===== config.mk =====
export PLATFORM = asap7
export DESIGN_NAME = la_trig_seq
export DESIGN_NICKNAME = d
export VERILOG_FILES = /design/src/rtl/la_trig_pkg.sv /design/src/rtl/la_stage_match.sv /design/src/rtl/la_trig_seq.sv
export SDC_FILE = /design/constraint.sdc
export NUM_CORES = 1
export LEC_CHECK = 0
export ABC_AREA = 1
export BUFFER_PORTS_ARGS = -buffer_cell BUFx2_ASAP7_75t_R
export CAP_MARGIN = 20
export CORE_ASPECT_RATIO = 0.8
export CORE_MARGIN = 1
export CORE_UTILIZATION = 45
export CORNER = TC
export DETAILED_ROUTE_END_ITERATION = 12
export PLACE_DENSITY = 0.72
export SETUP_SLACK_MARGIN = 50.0
export SKIP_LAST_GASP = 1
export SLEW_MARGIN = 20
export SYNTH_ARGS = -nofsm -noshare
export SYNTH_HDL_FRONTEND = slang
export SYNTH_SLANG_ARGS = --single-unit

===== constraint.sdc =====
# times in ps, capacitances in fF
create_clock -name CLK -period 310 [get_ports CLK]
set_clock_uncertainty 5 [all_clocks]
set_input_delay 46.5 -clock CLK [delete_from_list [all_inputs] [get_ports CLK]]
set_output_delay 46.5 -clock CLK [all_outputs]
set_load 0.5 [all_outputs]

===== src/rtl/la_trig_pkg.sv =====
// Shared definitions for the multi-stage logic-analyzer trigger engine.
package la_trig_pkg;

  // Upper bound on the number of sequential stages (stage_idx is 3 bits).
  localparam int MAX_STAGES = 8;

  // Per-stage combine mode for the level and change-detect terms.
  localparam logic COMB_AND = 1'b0;
  localparam logic COMB_OR  = 1'b1;

  // One-hot sequencer states.
  typedef enum logic [3:0] {
    ST_IDLE  = 4'b0001,
    ST_PRIME = 4'b0010,
    ST_ARMED = 4'b0100,
    ST_TRIG  = 4'b1000
  } state_e;

endpackage


===== src/rtl/la_stage_match.sv =====
// Combinational match for one trigger stage: level compare plus
// change detect, combined by AND or OR. A zero mask makes its term
// "don't care".
module la_stage_match
  import la_trig_pkg::*;
#(
  parameter int WIDTH = 8
) (
  input  logic [WIDTH-1:0] data_sync,
  input  logic [WIDTH-1:0] data_prev,
  input  logic [WIDTH-1:0] lvl_mask,
  input  logic [WIDTH-1:0] lvl_val,
  input  logic [WIDTH-1:0] diff_mask,
  input  logic             comb_mode,
  input  logic             prev_valid,
  output logic             match
);

  logic lvl_dc;
  logic diff_dc;
  logic lvl_hit;
  logic diff_hit;
  logic and_match;
  logic or_match;

  // Evaluate both terms and pick the combination selected for this stage.
  always_comb begin
    lvl_dc    = (lvl_mask == '0);
    diff_dc   = (diff_mask == '0);
    lvl_hit   = (((data_sync ^ lvl_val) & lvl_mask) == '0);
    // Until the previous sample is meaningful, a change can never hit.
    diff_hit  = prev_valid && (((data_sync ^ data_prev) & diff_mask) != '0);
    and_match = (lvl_dc || lvl_hit) && (diff_dc || diff_hit);
    // OR mode only considers terms that are actually enabled.
    or_match  = (lvl_dc && diff_dc) || (!lvl_dc && lvl_hit) || (!diff_dc && diff_hit);
    case (comb_mode)
      COMB_AND: match = and_match;
      COMB_OR:  match = or_match;
      default:  match = and_match;
    endcase
  end

endmodule


===== src/rtl/la_trig_seq.sv =====
// Multi-stage LA trigger sequencer. Samples the LA bus into a two-deep
// pipeline, matches the current stage's condition, counts consecutive
// hits and steps through the stages until the final one fires the trigger.
module la_trig_seq
  import la_trig_pkg::*;
#(
  parameter int WIDTH  = 8,
  parameter int STAGES = 2,
  parameter int CNT_W  = 8
) (
  input  logic                      CLK,
  input  logic                      RST,
  input  logic                      EN,
  input  logic [WIDTH-1:0]          DATA_IN,
  input  logic [STAGES*WIDTH-1:0]   LVL_MASK,
  input  logic [STAGES*WIDTH-1:0]   LVL_VAL,
  input  logic [STAGES*WIDTH-1:0]   DIFF_MASK,
  input  logic [STAGES-1:0]         COMB_MODE,
  input  logic [STAGES*CNT_W-1:0]   HIT_CNT,
  output logic                      trig_out,
  output logic                      trig_pulse,
  output logic [2:0]                stage_idx,
  output logic                      armed
);

  localparam logic [2:0] LAST_STAGE = 3'(STAGES - 1);

  state_e           state_q, state_d;
  logic [2:0]       stage_q, stage_d;
  logic [CNT_W-1:0] cnt_q, cnt_d;
  logic             pulse_q, pulse_d;
  logic [WIDTH-1:0] data_sync_q, data_sync_d;
  logic [WIDTH-1:0] data_prev_q, data_prev_d;

  // Config slices unpacked per stage; unused stage slots read as zero.
  logic [WIDTH-1:0] lvl_mask_a  [MAX_STAGES];
  logic [WIDTH-1:0] lvl_val_a   [MAX_STAGES];
  logic [WIDTH-1:0] diff_mask_a [MAX_STAGES];
  logic             comb_mode_a [MAX_STAGES];
  logic [CNT_W-1:0] hit_cnt_a   [MAX_STAGES];

  for (genvar k = 0; k < MAX_STAGES; k++) begin : g_cfg
    if (k < STAGES) begin : g_used
      assign lvl_mask_a[k]  = LVL_MASK[k*WIDTH +: WIDTH];
      assign lvl_val_a[k]   = LVL_VAL[k*WIDTH +: WIDTH];
      assign diff_mask_a[k] = DIFF_MASK[k*WIDTH +: WIDTH];
      assign comb_mode_a[k] = COMB_MODE[k];
      assign hit_cnt_a[k]   = HIT_CNT[k*CNT_W +: CNT_W];
    end else begin : g_unused
      assign lvl_mask_a[k]  = '0;
      assign lvl_val_a[k]   = '0;
      assign diff_mask_a[k] = '0;
      assign comb_mode_a[k] = COMB_AND;
      assign hit_cnt_a[k]   = '0;
    end
  end

  logic match;
  logic prev_valid;

  // The PRIME cycle is the only one where the previous sample may be stale.
  assign prev_valid = (state_q == ST_ARMED);

  la_stage_match #(
    .WIDTH (WIDTH)
  ) u_match (
    .data_sync  (data_sync_q),
    .data_prev  (data_prev_q),
    .lvl_mask   (lvl_mask_a[stage_q]),
    .lvl_val    (lvl_val_a[stage_q]),
    .diff_mask  (diff_mask_a[stage_q]),
    .comb_mode  (comb_mode_a[stage_q]),
    .prev_valid (prev_valid),
    .match      (match)
  );

  // Hit counting: a programmed count of 0 behaves as 1.
  logic [CNT_W:0]   cnt_inc;
  logic [CNT_W:0]   cnt_need;
  logic [CNT_W-1:0] cnt_sat;
  logic             stage_done;

  assign cnt_inc    = {1'b0, cnt_q} + (CNT_W+1)'(1);
  assign cnt_need   = (hit_cnt_a[stage_q] == '0) ? (CNT_W+1)'(1) : {1'b0, hit_cnt_a[stage_q]};
  assign cnt_sat    = cnt_inc[CNT_W] ? cnt_q : cnt_inc[CNT_W-1:0];
  assign stage_done = match && (cnt_inc >= cnt_need);

  // Next-state, stage and counter logic for the trigger sequencer.
  always_comb begin
    // NOTE: every signal gets a default first so no path can infer a latch.
    state_d     = state_q;
    stage_d     = stage_q;
    cnt_d       = cnt_q;
    pulse_d     = 1'b0;
    data_sync_d = DATA_IN;
    data_prev_d = data_sync_q;

    if (!EN) begin
      state_d = ST_IDLE;
      stage_d = '0;
      cnt_d   = '0;
    end else begin
      case (state_q)
        ST_IDLE: begin
          state_d = ST_PRIME;
        end
        ST_PRIME: begin
          state_d = ST_ARMED;
          stage_d = '0;
          cnt_d   = '0;
        end
        ST_ARMED: begin
          if (!match) begin
            // A break in the run restarts this stage's count only.
            cnt_d = '0;
          end else if (stage_done) begin
            cnt_d = '0;
            if (stage_q == LAST_STAGE) begin
              state_d = ST_TRIG;
              pulse_d = 1'b1;
            end else begin
              stage_d = stage_q + 3'd1;
            end
          end else begin
            cnt_d = cnt_sat;
          end
        end
        ST_TRIG: begin
          state_d = ST_TRIG;
        end
        default: begin
          state_d = ST_IDLE;
          stage_d = '0;
          cnt_d   = '0;
        end
      endcase
    end
  end

  // State and sample pipeline registers.
  always_ff @(posedge CLK) begin
    // NOTE: reset is synchronous and sampled on the clock edge; it overrides EN.
    if (RST) begin
      state_q     <= ST_IDLE;
      stage_q     <= '0;
      cnt_q       <= '0;
      pulse_q     <= 1'b0;
      data_sync_q <= '0;
      data_prev_q <= '0;
    end else begin
      // NOTE: non-blocking assignments so every flop samples pre-edge values.
      state_q     <= state_d;
      stage_q     <= stage_d;
      cnt_q       <= cnt_d;
      pulse_q     <= pulse_d;
      data_sync_q <= data_sync_d;
      data_prev_q <= data_prev_d;
    end
  end

  assign trig_out   = (state_q == ST_TRIG);
  assign trig_pulse = pulse_q;
  assign stage_idx  = stage_q;
  assign armed      = (state_q == ST_ARMED);

endmodule


==> results of run 1 <==
==> layout by cell type, fill, tap and decap left out, types with 3 or more instances in the layout <==
| cell | Yosys | layout |
|---|---|---|
| BUFx2 | 6 | 82 |
| NAND2x1 | 85 | 78 |
| NOR2x1 | 57 | 55 |
| INVx1 | 55 | 52 |
| BUFx3 | 4 | 46 |
| AOI21x1 | 35 | 35 |
| OAI21x1 | 35 | 35 |
| DFFHQNx1 | 32 | 31 |
| AND2x2 | 21 | 21 |
| NAND3x1 | 14 | 13 |
| XOR2x2 | 12 | 12 |
| BUFx6f | 1 | 10 |
| NAND2x2 | 1 | 8 |
| OR2x2 | 8 | 8 |
| OR3x1 | 7 | 7 |
| NOR3x1 | 7 | 7 |
| AO21x1 | 6 | 6 |
| AOI211x1 | 5 | 5 |
| OA21x2 | 5 | 5 |
| BUFx4 | 0 | 5 |
| AND3x1 | 5 | 4 |
| NOR2x2 | 2 | 4 |
| BUFx12f | 1 | 4 |
| INVx2 | 1 | 3 |
| BUFx4f | 3 | 3 |
==> kinds of logic (layout without fill, tap and decap cells) <==
kind of cell | count (synthesis) | count (layout)
buffers and inverters | 72 | 207
flip-flops | 32 | 32
XOR/XNOR | 12 | 12
AND/OR/NAND/NOR | 210 | 210
AO/OA/AOI/OAI | 90 | 90
adder cells (fa/ha/maj) | 1 | 1
==> synthesized netlist by cell type <==
| library cell | n |
|---|---|
| BUFx4f | 3 |
| AOI22x1 | 1 |
| OAI22x1 | 1 |
| NAND3x1 | 14 |
| AND2x4 | 1 |
| AND4x1 | 1 |
| BUFx12f | 1 |
| NOR3x1 | 7 |
| MAJx2 | 1 |
| INVx1 | 55 |
| BUFx6f | 1 |
| DFFHQNx1 | 32 |
| OA21x2 | 5 |
| BUFx2 | 6 |
| INVx2 | 1 |
| NAND2x2 | 1 |
| AO21x1 | 6 |
| OR3x1 | 7 |
| AO31x2 | 1 |
| AND3x1 | 5 |
| AOI211x1 | 5 |
| NOR2x1 | 57 |
| OR2x2 | 8 |
| AOI21x1 | 35 |
| XOR2x2 | 12 |
| OAI21x1 | 35 |
| NAND2x1 | 85 |
| BUFx3 | 4 |
| INVx3 | 1 |
| AND2x2 | 21 |
| NOR2x2 | 2 |
| OA211x2 | 1 |
| OR4x1 | 1 |
==> area by class of cell <==
class	instances	area, µm²	share of cell area, %
tap	66	1.925	3.156
sequential	32	9.346	15.32
timing repair buffer	143	12.63	20.70
multi-input combinational	313	33.71	55.27
clock buffer	7	0.7436	1.219
inverter	57	2.639	4.327
==> through the flow <==
step	hold slack, ps	TNS, ps	utilization (%)
3_5_place_dp	57.85	-673.5	56.97
5_1_grt	2.676	-789.2	60.65
6_report	4.825	-611.5	60.65
3_3_place_gp	57.94	-602.4	56.97
2_1_floorplan	44.06	-453.7	-
4_1_cts	4.408	-576.0	60.43
==> worst max-delay path, cell delays in order, from the launching register on <==
cell,delay (ps)
DFFHQNx2,69
BUFx6f,25
INVx6,10
BUFx12f,18
NAND2x1,10
AOI21x1,19
NOR2x1,16
NAND2x1,17
NOR2x1,19
INVx2,13
BUFx3,18
AOI21x1,11
NAND2x1,16
OAI21x1,20
AOI21x1,25
OAI21x1,15
AOI21x1,12
==> metal layers <==
| metal | vias up | routed length, µm | part of all wire [%] |
|---|---|---|---|
| M1 | 1583 | - | - |
| M2 | 1934 | 415 | 41 |
| M3 | 192 | 459 | 45 |
| M4 | 42 | 105 | 10 |
| M5 | 0 | 37 | 3.6 |
| M6 | 0 | 0 | 0 |
| M7 | - | 0 | 0 |
==> sequential cells by signal, summed over array words and instances (netlist names) <==
name and flops:
trig_pulse 1, state_q 4, cnt_q 8, data_prev_d 8, data_prev_q 8, stage_idx 3
==> worst paths after layout <==
check              endpoint           start  cells past startpoint
min reg2reg  data_prev_q[5]  data_prev_d[5]                      1
min          data_prev_d[5]      DATA_IN[5]                      2
max            stage_idx[2]    stage_idx[0]                     16
max reg2reg    stage_idx[2]    stage_idx[0]                     16
==> power breakdown <==
part,internal [mW],switching [mW]
sequential,0.124,0.00221
clock,0.0409,0.0414
combinational,0.0406,0.0433
total,0.206,0.0869
==> what timing repair did <==
action | 4_1_cts | 5_1_grt
endpoints found under the setup margin | 16 | 17
pin swaps | 11 | 4
hold buffers | 0 | 0
setup buffers | 9 | 0
gates cloned | 4 | 0
resized for setup | 33 | 5
==> impl_metrics.toml, run 1 <==
[floorplan]
die_h_um = 11.08
pin_count = 83
core_um2 = 100.6
rows = 33
initial_core_util_pct = 46.09
die_x_um = 13.35
die_area_um2 = 147.8

[logic_synthesis]
postSynthAreaPerCell_um2 = 0.1112
synth_simple_gate_area_share_pct = 43.50
synth_comb_area_leader = "simple AND/OR/NAND/NOR gates"
synth.distinct_cells = 33
synth_compound_area_share_pct = 23.12
synth_nets = 494
ys_ff_latch = 32
syn_area_um2 = 46.35
synth_area_leaders = "DFFHQNx1 20%, NAND2x1 16%, NOR2x1 11%"
yosysSeqAreaShare_pct = 20.13
synth_top_cell_by_area = "DFFHQNx1"
synth_top_cell_area_share_pct = 20.13
synthXorXnorAreaFrac_pct = 4.152
yosysWarningCount = 1
synthCells = 417
synth_adder_area_share_pct = 0.2831

[global_routing]
m4_usage_pct = 2.423
grt_pass1_vias = 3811
use_m2_pct = 21.09
busiest_layer = "M2"
overflow = 0
grt_max_degree = 16
grt_first_pass_wirelength_mm = 1.684
grt_usage_pct = 8.759
grtUsagem3_pct = 16.84

[drt]
vias = 3751
avgRoutedWirePerCell_um = 1.646
drtIter0Drc = 26
first_pass_iters = 3
drcViolationCount = 0
viasPerCell = 6.070
final_antenna_net_count = 0
finalWirelength_mm = 1.017

[power_and_ir_drop]
power.density_nw_per_um2 = 4802
vdd_drop_max_uv = 1791
finalPower_mw = 0.2928
p_leak_nw = 60.02

[cts]
clk_latency_ps = 55
clkSinkCount = 32
cts_root_buffer = "BUFx4"
cts_buffers = 5
path_clk_slew_ps = 21
cts_max_level = 2
clockBufferDepth = 2
cts_tree = "built"

[placed_design]
pre_cts_ws_ps = -57.06
gp_congestion = 0.5530
placed_area_um2 = 57.28
io_buffers = 82
dp_cells = 598
hpwlAfterDp_um = 845.2

[timing]
max_slew.worst_pin.slew_ps = 92.82
period_share_pct = 115.5
setup_slack_ps = -48.01
hold_viol = 0
setup_violations = 14
fmax_mhz = 2793
min_period_ps = 358.0
maxSlewViolCount = 0
slew_headroom_pct = 70.99
grt_setup_unrepaired = "true"

[setup_path]
r2r_slack_ps = -48
critPathLaunchType = "register"
setup.worst_path.end_class = "register"
cp.required_ps = 344
cp_max_fo = 5
worstPathArrival_ps = 392
worstSetupPathType = "reg -> reg"

[run]
cap_violations = 0

[cells_and_area]
nFillCells = 521
diodes = 0
syn2layout_area_growth_pct = 31.58
final_area_um2 = 60.99
nNetsFinal = 629
instances_no_fill = 618
drive_above_1_share_pct = 39.86

[min_path]
hp-class = "in -> reg"

[status]
run_status = "complete, but fails checks"
violations = "negative setup slack"
(Power assumes the default switching activity.)
==> inputs of run 2 (changes only) <==
--- a/config.mk
+++ b/config.mk
@@ -12,8 +12,9 @@
 export CORE_MARGIN = 1
 export CORE_UTILIZATION = 45
 export CORNER = TC
+export CTS_CLUSTER_SIZE = 40
 export DETAILED_ROUTE_END_ITERATION = 12
-export PLACE_DENSITY = 0.72
+export PLACE_DENSITY = 0.82
 export SETUP_SLACK_MARGIN = 50.0
 export SKIP_LAST_GASP = 1
 export SLEW_MARGIN = 20
==> run 2 against run 1 <==
  * Sequential cell count did not move
  * Sequential share of layout area fell by 0.080 points
  * Highest routed layer unchanged
  * Worst hold slack improved by 0.69 ps
  * The flow still finishes with violations (negative setup slack)
  * Largest power group unchanged
  * Global-route usage rose by 0.31 points
  * Critical path depth fell by 2
  * Final area rose by 0.53%
  * Utilization rose by 0.32 points
==> impl_metrics.toml, run 2 (synthesized netlist as in run 1, its figures left out) <==
[timing]
max_slew.worst_pin.slew_ps = 125.9
tns_ps = -724.7
hold_viol = 0
maxSlewViolCount = 0
setup_violations = 14
min_period_ps = 370.8
grt_setup_unrepaired = "true"
fmax_mhz = 2697
slew_headroom_pct = 60.67
setup_slack_ps = -60.81
period_share_pct = 119.6

[min_path]
min_path_cells = 2
hp-class = "in -> reg"

[cts]
cts_root_buffer = "BUFx4"
path_clk_slew_ps = 20
cts_tree = "built"
clockBufferDepth = 2
clkSinkCount = 32
clk_latency_ps = 54
cts_buffers = 5
cts_max_level = 2

[placed_design]
io_buffers = 82
placed_area_um2 = 57.90
dp_cells = 603
pre_cts_ws_ps = -59.01
hpwlAfterDp_um = 872.2
gp_congestion = 0.5407

[drt]
drcViolationCount = 0
avgRoutedWirePerCell_um = 1.690
final_antenna_net_count = 0
viasPerCell = 6.219
finalWirelength_mm = 1.058
wl_m3_um = 521
vias = 3893
drtIter0Drc = 39
first_pass_iters = 3
wl_m4_um = 115
wl_m2_um = 395

[power_and_ir_drop]
p_comb_share_pct = 28.6
vdd_drop_max_uv = 1929
power.density_nw_per_um2 = 4762
power_switching_mw = 0.08620
p_int_mw = 0.2057
p_leak_nw = 61.12
p_clk_share_pct = 28.0
seqPwrFrac_pct = 43.4
p_sw_share_pct = 29.52

[floorplan]
initial_core_util_pct = 46.09
rows = 33
pin_count = 83
core_um2 = 100.6
die_x_um = 13.35
die_h_um = 11.08
die_area_um2 = 147.8

[cells_and_area]
instances_no_fill = 626
drive_above_1_share_pct = 39.64
syn2layout_area_growth_pct = 32.27
nNetsFinal = 636
final_area_um2 = 61.31
layout_commonest_cell = "BUFx2"
final_cell_mix = "83 x BUFx2, 81 x NAND2x1, 57 x NOR2x1"
diodes = 0

[setup_path]
worstSetupPathType = "reg -> reg"
setup.worst_path.end_class = "register"
worstPathArrival_ps = 415
cp.required_ps = 354
worst_r2r_path_depth = 14
critPathLaunchType = "register"
cp_max_fo = 8

[status]
violations = "negative setup slack"
run_status = "complete, but fails checks"

[global_routing]
grt_max_degree = 12
grt_usage_pct = 9.069
grt_first_pass_wirelength_mm = 1.759
grt_pass1_vias = 3912
overflow = 0

[run]
cap_violations = 0
-- run 2: changes by cell type in the layout (fill, tap and decap cells not counted), moves of 2 or more --
cell	previous run	this run
BUFx3	46	53
BUFx6f	10	13
NAND2x1	78	81
NAND2x2	8	5
BUFx4f	3	1
NOR2x1	55	57
NOR2x2	4	2
-- run 2: metrics by stage --
step | power, mW | utilization [%] | hold slack (ps)
2_1_floorplan | 0.1852 | - | 44.06
5_1_grt | 0.3007 | 60.97 | 3.374
3_3_place_gp | 0.2108 | 57.58 | 57.98
4_1_cts | 0.2918 | 60.49 | 5.631
6_report | 0.2920 | 60.97 | 5.510
3_5_place_dp | 0.2121 | 57.58 | 58.60
-- run 2: area by class of cell --
class                   instances  area (µm²)
flip-flops and latches         32       9.346
inverters                      57       2.566
fillers                       514       39.25
repair buffers                150       13.22
multi-input cells             313       33.48
clock buffers                   8      0.7727
well taps                      66       1.925
-- run 2: path summary, 6_finish.rpt --
kind | slack, ps | end | startpoint
setup reg to reg | -61 | stage_idx[0] | stage_idx[0]
hold / removal | 6 | data_prev_d[0] | DATA_IN[0]
hold reg to reg | 55 | data_prev_q[1] | data_prev_d[1]
setup / recovery | -61 | stage_idx[0] | stage_idx[0]
-- run 2: routing by layer --
layer / vias up / track usage (%) / part of all wire (%)
M7: - / 0 / 0
M6: 0 / 0 / 0
M5: 0 / 1.673 / 2.5
M4: 39 / 2.692 / 11
M3: 242 / 18.91 / 49
M2: 2014 / 20.56 / 37
M1: 1598 / - / -
-- run 2: power by group through the flow --
stage | Clock [mW] | Combinational [mW] | Sequential [mW]
after detailed placement | 0 | 0.0806 | 0.131
after CTS | 0.0824 | 0.0826 | 0.127
after global routing | 0.0863 | 0.0875 | 0.127
final | 0.0816 | 0.0836 | 0.127
after floorplan | 0 | 0.0532 | 0.132
after global placement | 0 | 0.0794 | 0.131
-- run 2: critical path, cell delays in order (launching register included) --
cell and delay [ps]:
DFFHQNx2 79, INVx3 26, BUFx12f 24, NAND2x1 11, AOI21x1 19, NOR2x1 18
NAND2x1 17, NOR2x1 19, BUFx3 22, OAI21x1 12, NOR2x1 15, AOI21x1 34
OAI21x1 23, NAND3x1 25, AOI21x1 12
-- run 2: repair_timing --
action                                  4_1_cts  5_1_grt
endpoints found under the setup margin       17       16
gates resized for setup                      19        5
pin swaps                                    21       31
hold endpoints to repair                      0        0
hold buffers                                  0        0
setup buffers                                 9        2
gates cloned                                  4        0
